File: src/rtl/window_gen_3x3.sv
// 3x3 sliding-window generator over a raster pixel stream, built from two line buffers.
// Its nine outputs and win_valid feed the median sorter directly.
module window_gen_3x3 #(
   parameter int LINE_W = 16,
   parameter int PIX_W  = 8
) (
   input  logic             clk,
   input  logic             rst,
   input  logic [PIX_W-1:0] pix_in,
   input  logic             pix_valid,
   input  logic             pix_sof,
   output logic [PIX_W-1:0] x_0,
   output logic [PIX_W-1:0] x_1,
   output logic [PIX_W-1:0] x_2,
   output logic [PIX_W-1:0] x_3,
   output logic [PIX_W-1:0] x_4,
   output logic [PIX_W-1:0] x_5,
   output logic [PIX_W-1:0] x_6,
   output logic [PIX_W-1:0] x_7,
   output logic [PIX_W-1:0] x_8,
   output logic             win_valid
);

   localparam int            CW       = (LINE_W > 1) ? $clog2(LINE_W) : 1;
   localparam logic [CW-1:0] COL_LAST = CW'(LINE_W - 1);

   logic [CW-1:0]    col_q, col_d, col_eff;
   logic [1:0]       row_q, row_d, row_eff;
   logic             win_valid_q, win_valid_d;
   logic [PIX_W-1:0] win_q [9];
   logic [PIX_W-1:0] lb1_q [LINE_W];
   logic [PIX_W-1:0] lb2_q [LINE_W];
   logic [PIX_W-1:0] lb1_rd, lb2_rd;

   // A start-of-frame pixel is positioned at (0,0) regardless of the running counters.
   always_comb begin
      col_eff     = pix_sof ? '0 : col_q;
      row_eff     = pix_sof ? 2'd0 : row_q;
      lb1_rd      = lb1_q[col_eff];
      lb2_rd      = lb2_q[col_eff];
      col_d       = col_eff + CW'(1);
      row_d       = row_eff;
      if (col_eff == COL_LAST) begin
         col_d = '0;
         row_d = (row_eff == 2'd2) ? 2'd2 : row_eff + 2'd1;
      end
      win_valid_d = pix_valid && (row_eff == 2'd2) && (col_eff >= CW'(2));
   end

   always_ff @(posedge clk or posedge rst) begin
      if (rst) begin
         col_q       <= '0;
         row_q       <= 2'd0;
         win_valid_q <= 1'b0;
         for (int i = 0; i < 9; i++) win_q[i] <= '0;
      end else begin
         win_valid_q <= win_valid_d;
         if (pix_valid) begin
            col_q    <= col_d;
            row_q    <= row_d;
            win_q[0] <= win_q[1];
            win_q[1] <= win_q[2];
            win_q[2] <= lb2_rd;
            win_q[3] <= win_q[4];
            win_q[4] <= win_q[5];
            win_q[5] <= lb1_rd;
            win_q[6] <= win_q[7];
            win_q[7] <= win_q[8];
            win_q[8] <= pix_in;
         end
      end
   end

   // Line buffers hold no reset; win_valid only rises once both lines are rewritten in-frame.
   always_ff @(posedge clk) begin
      if (pix_valid) begin
         lb2_q[col_eff] <= lb1_rd;
         lb1_q[col_eff] <= pix_in;
      end
   end

   assign x_0       = win_q[0];
   assign x_1       = win_q[1];
   assign x_2       = win_q[2];
   assign x_3       = win_q[3];
   assign x_4       = win_q[4];
   assign x_5       = win_q[5];
   assign x_6       = win_q[6];
   assign x_7       = win_q[7];
   assign x_8       = win_q[8];
   assign win_valid = win_valid_q;

endmodule

File: config.mk
export PLATFORM = ihp-sg13g2
export DESIGN_NAME = window_gen_3x3
export DESIGN_NICKNAME = d
export VERILOG_FILES = /design/src/rtl/window_gen_3x3.sv
export SDC_FILE = /design/constraint.sdc
export NUM_CORES = 1
export LEC_CHECK = 0
export CAP_MARGIN = 15
export CORE_MARGIN = 18
export CORE_UTILIZATION = 47
export CTS_BUF_LIST = sg13g2_buf_4
export DETAILED_ROUTE_END_ITERATION = 10
export DONT_BUFFER_PORTS = 1
export PLACE_DENSITY = 0.73
export SYNTH_ARGS = -nofsm -noshare
export SYNTH_HDL_FRONTEND = slang
export SYNTH_SLANG_ARGS = --single-unit
File: constraint.sdc
create_clock -name clk -period 2.35 [get_ports clk]
set_clock_uncertainty 0.1 [all_clocks]
set_input_delay 0.47 -clock clk [delete_from_list [all_inputs] [get_ports clk]]
set_output_delay 0.47 -clock clk [all_outputs]
set_load 0.01 [all_outputs]
# [Yosys cells after proc, flatten, opt, wreduce, memory -nomap -nowiden]
# Memory sizes are Yosys's and may differ from the RTL's. A register that Yosys moved wholly into a read port is not among the register bits.
# Index checks and enable logic that the tools add are counted.
[word_totals] register_bits=71 mem_bits_rw=256 inputBits=12 output_inout_bits=73 wordCells=27 n_memories=2
[memory_table] name="lb1_q" words=16 word_bits=8 rd=1 rd_clocked_by_memory_dff=0 write_ports=1 line_no="31" text="logic [PIX_W-1:0] lb1_q [LINE_W];"
[memory_table] name="lb2_q" words=16 word_bits=8 rd=1 rd_clocked_by_memory_dff=1 write_ports=1 line_no="32" text="logic [PIX_W-1:0] lb2_q [LINE_W];"
[op_classes] addsub=2 n_lt_le_gt_ge=1 eq_ne=2 muxes=7 reduce_logical=2
[op_table] op="2-to-1 mux 4 bit" count=2
[op_table] op="2-to-1 mux 2 bit" count=3
[op_table] op="adder 4 x 1 -> 4 bit (second input constant)" count=1
[op_table] op="equality test 4 bit (second input constant)" count=1
[op_table] op=">= comparator 4 x 2 -> 1 bit (second input constant)" count=1
[op_table] op="adder 2 x 1 -> 2 bit (second input constant)" count=1
[op_table] op="equality test 2 bit (second input constant)" count=1
[op_table] op="logical AND 1 bit" count=2
[op_table] op="2-to-1 mux 1 bit" count=2

# [Depth between registers and ports, before layout]
# Gate-level depths: netlist of run 1.
[depth] ltp_word=4 ltp_mapped=10 mapped_depth_nobuf=6

# [Least setup slack after synthesis of run 1]
# No wires, ideal clock.
[synth_path] kind="input to register" startpoint="in pix_sof" endpoint="mem lb1_q[6][3]" setup_time_ns=0.122 t_arrival_ns=1.326 required_ns=2.128 path_slack_ns=0.802 stages=8 n_path_buf=4 cell_sequence="buf_4 -> nor2b_1 -> buf_4 -> nand2_2 -> nor3_1 -> buf_2 -> buf_4 -> mux2_1"
[synth_via] elab_chain_len=1
[synth_lines] element="from (decl)" line_no="11" text="input logic pix_sof,"
[synth_lines] element="2-to-1 mux 4 bit" line_no="37" text="col_eff = pix_sof ? '0 : col_q;"
[synth_lines] element="to (decl)" line_no="31"
# Every way passes these cells.

# [Worst setup path after layout of run 1]
[layout_path] startpoint="reg col_q[3]" endpoint="mem lb2_q[1][7]"
[layout_via] elab_chain_len=2
[layout_lines] element="from (decl)" line_no="27" text="logic [CW-1:0] col_q, col_d, col_eff;"
[layout_lines] element="from (signal assigned)" line_no="59" text="col_q <= col_d;"
[layout_lines] element="2-to-1 mux 4 bit (*)" line_no="37"
[layout_lines] element="memory (16 x 8 bit)"
[layout_lines] element="to (decl)" line_no="32"
# Mark *: on every way between the ends. The rest lies on a longest branch, timed or not.

==> flow_summary.json, run 1 <==
{
  "outcome": "finished clean",
  "drt_wl_total_um": 56300,
  "num_io_pins": 85,
  "final_cells": 1614,
  "design_area_um2": 30200,
  "numCtsBuffers": 64,
  "postRouteAntennaNets": 0,
  "cts_setup_buffers": 0,
  "grtUsageTotal_pct": 9.46,
  "syn_inst": 1249,
  "crit_path_start": "col_q[3]",
  "ctsResizeCount": 0,
  "cp.arrival_ps": 2350,
  "die_h_um": 278,
  "critPathCaptureType": "register",
  "final_util_pct": 52.5,
  "cts_tree": "built",
  "ys_ff_latch": 335,
  "period_share_pct": 92.4,
  "start_util_pct": 47.9,
  "rows": 63,
  "n_fill_cell": 3025,
  "worst_setup_path_start_kind": "register",
  "cts_hold_buffers": 0,
  "fin_total_pwr_mw": 14.4,
  "clkTransAtPathRegs_ps": 50,
  "crit_chain": "buf_1 > nand3b_1 > buf_1 > a21oi_1 > a22oi_1 > o21ai_1 > a21oi_2 > buf_2 > o21ai_1",
  "tightestPinTransition_ps": 570,
  "drv_cap": 0,
  "drc_errors": 0,
  "path_class": "register to register",
  "detailed_place_hpwl_um": 42400,
  "die-area_um2": 77500,
  "yosysSeqAreaShare_pct": 59.4,
  "diodes": 0,
  "cpMaxStageDelayCell": "nand3b_1",
  "crit_fanout": 8,
  "grt_start_max_net_pins": 91,
  "drv_fanout": 0,
  "critical-path-top-delay-family": "buffers and inverters",
  "worst-path-buf-inv": 3,
  "powerDensity_nw_per_um2": 476,
  "max-slew-margin-rel_pct": 77.3,
  "cts_max_level": 3,
  "placed_cell_area_um2": 29100,
  "wl_per_cell_um": 34.9,
  "grt_pass1_vias": 10600,
  "cts.sinks": 335,
  "place_inst": 1517,
  "ir_drop_v": 0.00344,
  "rsz0062_at_grt": "false",
  "timing.final.crit_period_ps": 2170,
  "wl_metal4_um": 2940,
  "grt-ovfl-total": 0,
  "dr.pass1.iters": 5,
  "hold_violations": 0,
  "r2r_cells": 9,
  "ys_warn_count": 1,
  "port_buffers": 0,
  "area_growth_pct": 9.47,
  "finalSetupTns_ps": 0,
  "fin_nets": 1595,
  "critical-path-max-stage-delay_ps": 420,
  "vias": 10400,
  "die_x_um": 278,
  "syn_area_per_cell_um2": 22.1,
  "worstReg2RegStart": "col_q[3]",
  "holdPathStages": 1,
  "cts_root_buf": "buf_4",
  "antenna_found_initial": 0,
  "leakagePower_nw": 1880,
  "most-common-layout-cells": "dfrbpq_1 (335), mux2_1 (260), tiehi (256)",
  "tap_cells": 0,
  "gp_congestion": 0.458,
  "final_common_cell": "dfrbpq_1",
  "crit_cells": 9,
  "grt_pass1_wl_um": 83400,
  "core_area_um2": 57600,
  "drive_above_1_share_pct": 7.81,
  "clock_latency_ps": 430,
  "synth_cell_types": 33,
  "slew_viol_final": 0,
  "drt_iter0_markers": 682,
  "setup_viol": 0,
  "required_ps": 2530,
  "min-delay-start": "pix_sof",
  "metal3_length_um": 25200,
  "hp-class": "input pin to register",
  "vias_per_cell": 6.46,
  "netlist_area_um2": 27600,
  "clk_path_buf_depth": 3,
  "wl_metal2_um": 28000,
  "fmax_mhz": 460
}
-- worst register-to-register path: stages (launching register included) --
cell and delay, ps:
dfrbpq_1 250, buf_1 240, nand3b_1 420, buf_1 260, a21oi_1 110, a22oi_1 80
o21ai_1 90, a21oi_2 160, buf_2 210, o21ai_1 110
-- Yosys cell counts, drive strengths merged --
master / n / area share [%]
and4: 2 / 0.11
mux2: 260 / 17
a21oi: 31 / 1.1
a21o: 13 / 0.60
nand3b: 1 / 0.046
nor3: 10 / 0.35
nor4: 1 / 0.039
nand2: 109 / 3.0
o21ai: 117 / 3.8
nor2b: 7 / 0.24
and3: 1 / 0.046
buf: 119 / 5.2
nand4: 4 / 0.16
inv: 26 / 0.51
tiehi: 1 / 0.026
a221oi: 3 / 0.16
and2: 8 / 0.26
nor2: 59 / 1.6
a22oi: 96 / 3.8
or2: 9 / 0.30
nand2b: 14 / 0.46
dfrbpq: 335 / 59
mux4: 9 / 1.2
nand3: 14 / 0.46
-- routing by layer --
metal	GRT usage [%]	share of wire [%]	vias to the layer above
Metal1	-	-	5127
Metal2	23.1	50	4939
Metal3	14.9	45	359
Metal4	0.680	5.2	8
Metal5	0.0491	0.21	-
-- cells by family (layout without fill, tap and decap cells) --
logic type             Yosys count  after routing  share of synthesized area [%]
other                            1            256                         0.0263
AND/OR/NAND/NOR                239            239                           7.10
multiplexers                   269            269                           18.3
buffers and inverters          145            255                           5.67
flip-flops                     335            335                           59.4
AO/OA/AOI/OAI                  260            260                           9.45
-- area by class of cell --
class,count,area [µm²],area share [%]
Clock buffer,65,943,3.12
Multi-Input combinational cell,768,9630,31.9
Inverter,26,142,0.468
Tie cell,256,1860,6.15
Clock inverter,32,196,0.648
Sequential cell,335,16400,54.3
Timing Repair Buffer,132,1050,3.47
-- metrics by stage --
step           hold WS (ps)  setup slack, ps
3_5_place_dp            177              219
3_3_place_gp            172              210
2_1_floorplan           160              201
4_1_cts                73.2              226
6_report               58.5              178
5_1_grt                34.4             54.0
-- final timing paths --
check / end / slack, ps
max: lb2_q[1][7] / 180
min: col_q[3] / 60
max reg2reg: lb2_q[1][7] / 180
min reg2reg: lb2_q[5][2] / 190
max in group asynchronous: x_1[4] / 1370
min in group asynchronous: x_7[6] / 200
-- sequential cells by signal, indices dropped and copies added (netlist names) --
| signal | cells |
|---|---|
| x_7 | 8 |
| x_8 | 8 |
| row_q | 2 |
| x_4 | 8 |
| x_0 | 8 |
| x_2 | 8 |
| win_valid | 1 |
| col_q | 4 |
| lb1_q | 128 |
| x_1 | 8 |
| x_5 | 8 |
| lb2_q | 128 |
| x_6 | 8 |
| x_3 | 8 |
-- power by group --
part | internal [mW] | total (mW) | switching, mW
Clock | 1.07 | 2.42 | 1.35
Sequential | 9.48 | 10.2 | 0.671
Combinational | 0.940 | 1.84 | 0.895
(Power assumes the default switching activity.)
==> run 2: changes to the inputs <==
- CAP_MARGIN: 15 -> unset
- REMOVE_ABC_BUFFERS: unset -> 1
==> run 2 against run 1 <==
Effect of this change: the run now ends with max-fanout violations unresolved; maximum frequency fell by 0.83%; critical path depth decreased by 1; largest power group unchanged; cell count up 0.12%; highest routed layer unchanged; worst setup slack lost 18 ps; non-clock buffer count decreased by 9; wire length down 4.9%; flip-flop and latch count is the same.
==> flow_summary.json, run 2 (same netlist as run 1, synthesis figures left out) <==
{
  "outcome": "finished with violations",
  "violations": "max-fanout violations",
  "hp-class": "input pin to register",
  "core_area_um2": 57600,
  "tap_cells": 0,
  "cts_root_buf": "buf_4",
  "drt_wl_total_um": 53500,
  "ctsResizeCount": 0,
  "final_cells": 1616,
  "wl_per_cell_um": 33.1,
  "crit_fanout": 8,
  "antenna_found_initial": 0,
  "critical-path-max-stage-delay_ps": 310,
  "clkTransAtPathRegs_ps": 50,
  "reg_top3": "lb1_q x128, lb2_q x128",
  "required_ps": 2560,
  "vias": 10200,
  "hold_ws_ps": 55.3,
  "cp.arrival_ps": 2400,
  "slew_viol_final": 0,
  "leakagePower_nw": 1850,
  "die_h_um": 278,
  "pre_cts_ws_ps": 183,
  "p_seq_share_pct": 69.3,
  "ir_drop_v": 0.0140,
  "port_buffers": 0,
  "period_share_pct": 93.2,
  "final_common_cell": "dfrbpq_1",
  "grt_pass1_wl_um": 80000,
  "p_sw_mw": 2.88,
  "gp_congestion": 0.462,
  "drive_above_1_share_pct": 8.11,
  "powerDensity_nw_per_um2": 481,
  "num_io_pins": 85,
  "die-area_um2": 77500,
  "p_sw_share_pct": 19.8,
  "drv_fanout": 1,
  "drv_cap": 0,
  "crit_chain": "buf_1 > nor2b_1 > buf_1 > inv_1 > nor2_2 > nand2_1 > buf_1 > mux2_1",
  "cts_hold_buffers": 0,
  "start_util_pct": 47.9,
  "fin_nets": 1596,
  "vias_per_cell": 6.29,
  "setup_viol": 0,
  "postRouteAntennaNets": 0,
  "path_class": "register to register",
  "cts_max_level": 4,
  "timing.final.crit_period_ps": 2190,
  "dr.pass1.iters": 4,
  "critPathCaptureType": "register",
  "drc_errors": 0,
  "rsz0062_at_grt": "false",
  "fin_total_pwr_mw": 14.6,
  "cts.sinks": 335,
  "power.share.clock_pct": 18.5,
  "worst_setup_path_start_kind": "register",
  "grtUsageTotal_pct": 9.03,
  "die_x_um": 278,
  "fmax_mhz": 457,
  "numCtsBuffers": 74,
  "drt_iter0_markers": 607,
  "max-slew-margin-rel_pct": 80.0,
  "place_inst": 1508,
  "crit_top_cell": "buf_1",
  "clk_path_buf_depth": 3,
  "diodes": 0,
  "rows": 63,
  "clock_latency_ps": 440,
  "most-common-layout-cells": "dfrbpq_1 (335), mux2_1 (260), tiehi (256)",
  "cts_setup_buffers": 0,
  "grt_pass1_vias": 10500,
  "cpMaxStageDelayCell": "nand2_1",
  "placed_cell_area_um2": 29000,
  "area_growth_pct": 9.89,
  "p_int_mw": 11.7,
  "detailed_place_hpwl_um": 39400,
  "power_frac_comb_pct": 12.2,
  "grt_start_max_net_pins": 91,
  "grt-ovfl-total": 0,
  "final.setup.worst_slack_ps": 160,
  "hold_violations": 0,
  "tightestPinTransition_ps": 502,
  "design_area_um2": 30300,
  "cts_tree": "built"
}
==> run 2: cell count changes in the layout (fill, tap and decap cells not counted), sizes merged <==
cell / before / now
buf: 197 / 204
inv: 58 / 53
==> run 2: power by group through the flow <==
| stage | Sequential, mW | Clock [mW] | Combinational (mW) |
|---|---|---|---|
| 2_1_floorplan | 10.0 | 0 | 1.29 |
| 3_3_place_gp | 10.2 | 0 | 1.72 |
| 3_5_place_dp | 10.2 | 0 | 1.75 |
| 4_1_cts | 10.1 | 2.71 | 1.76 |
| 5_1_grt | 10.2 | 2.95 | 1.95 |
| 6_report | 10.1 | 2.71 | 1.78 |
==> run 2: path summary, 6_finish.rpt <==
check                             start            to  slack (ps)  cells after the start
max in group asynchronous           rst      row_q[1]        1370                      3
hold / removal                  pix_sof      row_q[1]          60                      1
setup reg to reg               col_q[1]   lb1_q[1][3]         160                      8
min in group asynchronous           rst        x_6[2]         420                      2
hold reg to reg            lb2_q[11][5]  lb2_q[11][5]         180                      2
setup / recovery               col_q[1]   lb1_q[1][3]         160                      8
==> run 2: worst max-delay path: cells and delay by family, from the launching register on <==
kind                   cells  cell delay, ps
buffers and inverters      4             780
muxes                      1             180
and+or+nand+nor            3             750
DFF                        1             240
==> run 2: metal layers <==
metal	share of wire, %	vias up	global-route usage [%]	wire (µm)
Metal1	-	5128	-	-
Metal2	49	4790	21.3	26500
Metal3	47	238	15.3	25200
Metal4	3.4	5	0.128	1800
Metal5	0.084	-	0	45
==> run 2: cell type report <==
cell class / count / area, µm²
tie: 256 / 1860
clock inverter: 27 / 161
inverter: 26 / 142
clock buffer: 81 / 1180
fill: 3104 / 27300
timing repair buffer: 123 / 963
sequential: 335 / 16400
multi-input combinational: 768 / 9640
==> run 2: metrics by stage <==
stage,TNS (ps),utilization (%)
global placement,0,50.3
finish,0,52.7
detailed placement,0,50.3
floorplan,-72790,-
CTS,0,52.7
global route,0,52.7
==> run 3: changes to the inputs <==
- SETUP_SLACK_MARGIN: unset -> 0.3
==> run 3 against run 2 <==
Effect of this change: the run still ends with max-fanout violations unresolved; die area did not move; power increased by 0.12%; clock power barely moved; count of clock-buffer cells in the layout stayed put; design area about the same; global-route usage stayed put; flip-flop and latch count unchanged; critical path type unchanged; largest power group unchanged.
==> flow_summary.json, run 3 (same netlist as run 1, synthesis figures left out) <==
{
  "vias_per_cell": 6.32,
  "slew_viol_final": 0,
  "worst-path-buf-inv": 3,
  "hold_ws_ps": 56.3,
  "num_io_pins": 85,
  "p_sw_mw": 2.90,
  "setup_viol": 0,
  "drt_iter0_markers": 701,
  "grt-ovfl-total": 0,
  "fin_nets": 1596,
  "use_metal3_pct": 15.3,
  "tightestPinTransition_ps": 536,
  "power.share.clock_pct": 18.6,
  "start_util_pct": 47.9,
  "max-slew-margin-rel_pct": 78.6,
  "detailed_place_hpwl_um": 39400,
  "leakagePower_nw": 1850,
  "gr-usage-metal4_pct": 0.128,
  "violations": "max-fanout violations",
  "design_area_um2": 30400,
  "drv_fanout": 1,
  "diodes": 0,
  "reg_top3": "lb1_q x128, lb2_q x128",
  "antenna_found_initial": 0,
  "drive_above_1_share_pct": 8.66,
  "vias": 10200,
  "p_seq_share_pct": 69.2,
  "rows": 63,
  "die_h_um": 278,
  "postRouteAntennaNets": 0,
  "critical-path-top-delay-family": "simple AND/OR/NAND/NOR gates",
  "top_usage_layer": "Metal2",
  "die-area_um2": 77500,
  "critical-path-max-stage-delay_ps": 310,
  "final.setup.worst_slack_ps": 379,
  "gp_congestion": 0.462,
  "cts_max_level": 4,
  "grt_start_max_net_pins": 91,
  "grt_pass1_wl_um": 80000,
  "hp-class": "input pin to register",
  "drv_cap": 0,
  "port_buffers": 0,
  "multiInputGateArea_um2": 9650,
  "ff_latch_area_um2": 16400,
  "dr.pass1.iters": 5,
  "cts_root_buf": "buf_4",
  "fmax_mhz": 507,
  "period_share_pct": 83.9,
  "wl_per_cell_um": 33.2,
  "worst_setup_path_start_kind": "register",
  "path_class": "register to register",
  "cpMaxStageDelayCell": "dfrbpq_1",
  "clock_latency_ps": 440,
  "cts_tree": "built",
  "required_ps": 2560,
  "most-common-layout-cells": "dfrbpq_1 (335), mux2_1 (260), tiehi (256)",
  "numCtsBuffers": 74,
  "outcome": "finished with violations",
  "placed_cell_area_um2": 29000,
  "rsz0062_at_grt": "true",
  "area_growth_pct": 9.98,
  "hold_violations": 0,
  "tap_cells": 0,
  "core_area_um2": 57600,
  "crit_top_cell": "buf_1",
  "cp.arrival_ps": 2180,
  "crit_chain": "nor2b_2 > buf_1 > inv_1 > nor2_2 > nand2_2 > buf_1 > mux2_1",
  "clk_path_buf_depth": 3,
  "p_int_mw": 11.7,
  "crit_fanout": 8,
  "n_fill_cell": 3106,
  "cts_hold_buffers": 0,
  "cts.sinks": 335,
  "finalSetupTns_ps": 0,
  "grtUsageTotal_pct": 9.03,
  "critPathCaptureType": "register",
  "powerDensity_nw_per_um2": 481,
  "timing.final.crit_period_ps": 1970,
  "die_x_um": 278,
  "metal2_usage_pct": 21.3,
  "p_sw_share_pct": 19.8,
  "ir_drop_v": 0.00801,
  "grt_pass1_vias": 10500,
  "drc_errors": 0,
  "final_common_cell": "dfrbpq_1",
  "pre_cts_ws_ps": 183,
  "clkTransAtPathRegs_ps": 50,
  "drt_wl_total_um": 53600,
  "power_frac_comb_pct": 12.2
}
[run 3: changes by cell type in the layout (fill, tap and decap cells not counted)]
cell,change
nor2b_2,+1
nand2_1,-2
buf_2,+4
nor2_2,+2
buf_1,-4
nand2_2,+2
nor2_1,-2
nor2b_1,-1
[run 3: worst register-to-register path, stage delays in order, from the launching register on]
cell and delay (ps):
dfrbpq_1 310, nor2b_2 270, buf_1 190, inv_1 120, nor2_2 170, nand2_2 220
buf_1 270, mux2_1 190
[run 3: power by group through the flow]
| stage | sequential, mW | combinational, mW | clock [mW] |
|---|---|---|---|
| 2_1_floorplan | 10.0 | 1.29 | 0 |
| 3_3_place_gp | 10.2 | 1.72 | 0 |
| 3_5_place_dp | 10.2 | 1.75 | 0 |
| 4_1_cts | 10.1 | 1.76 | 2.71 |
| 5_1_grt | 10.2 | 1.95 | 2.95 |
| 6_report | 10.1 | 1.79 | 2.71 |
[run 3: final cells by class]
class | count | area share (%)
inverters | 26 | 0.466
clock buffers | 81 | 3.87
flip-flops and latches | 335 | 54.0
multi-input cells | 768 | 31.8
repair buffers | 123 | 3.20
clock inverters | 27 | 0.532
tie cells | 256 | 6.12
[run 3: worst paths after layout]
kind	start	end	slack (ps)	cells past startpoint
max reg2reg	col_q[0]	lb1_q[9][1]	380	7
min	pix_in[4]	lb1_q[3][4]	60	1
min in group asynchronous	rst	x_6[2]	410	2
min reg2reg	lb2_q[11][5]	lb2_q[11][5]	180	2
max	col_q[0]	lb1_q[9][1]	380	7
max in group asynchronous	rst	row_q[1]	1370	3
[run 3: metrics by stage]
step	utilization, %	std cells	power [mW]
after floorplan	-	1385	11.3
after global placement	50.3	1508	11.9
after detailed placement	50.3	1508	12.0
after CTS	52.7	1616	14.6
after global routing	52.7	1616	15.1
final	52.7	1616	14.6
[run 3: what timing repair did]
item	CTS	global route
setup buffers	0	0
endpoints found under the setup margin	25	43
gates resized for setup	2	8
[run 3: routing by layer]
layer / wire [µm] / vias to the layer above
Metal1: - / 5129
Metal4: 1780 / 6
Metal3: 25300 / 275
Metal5: 30 / -
Metal2: 26500 / 4798
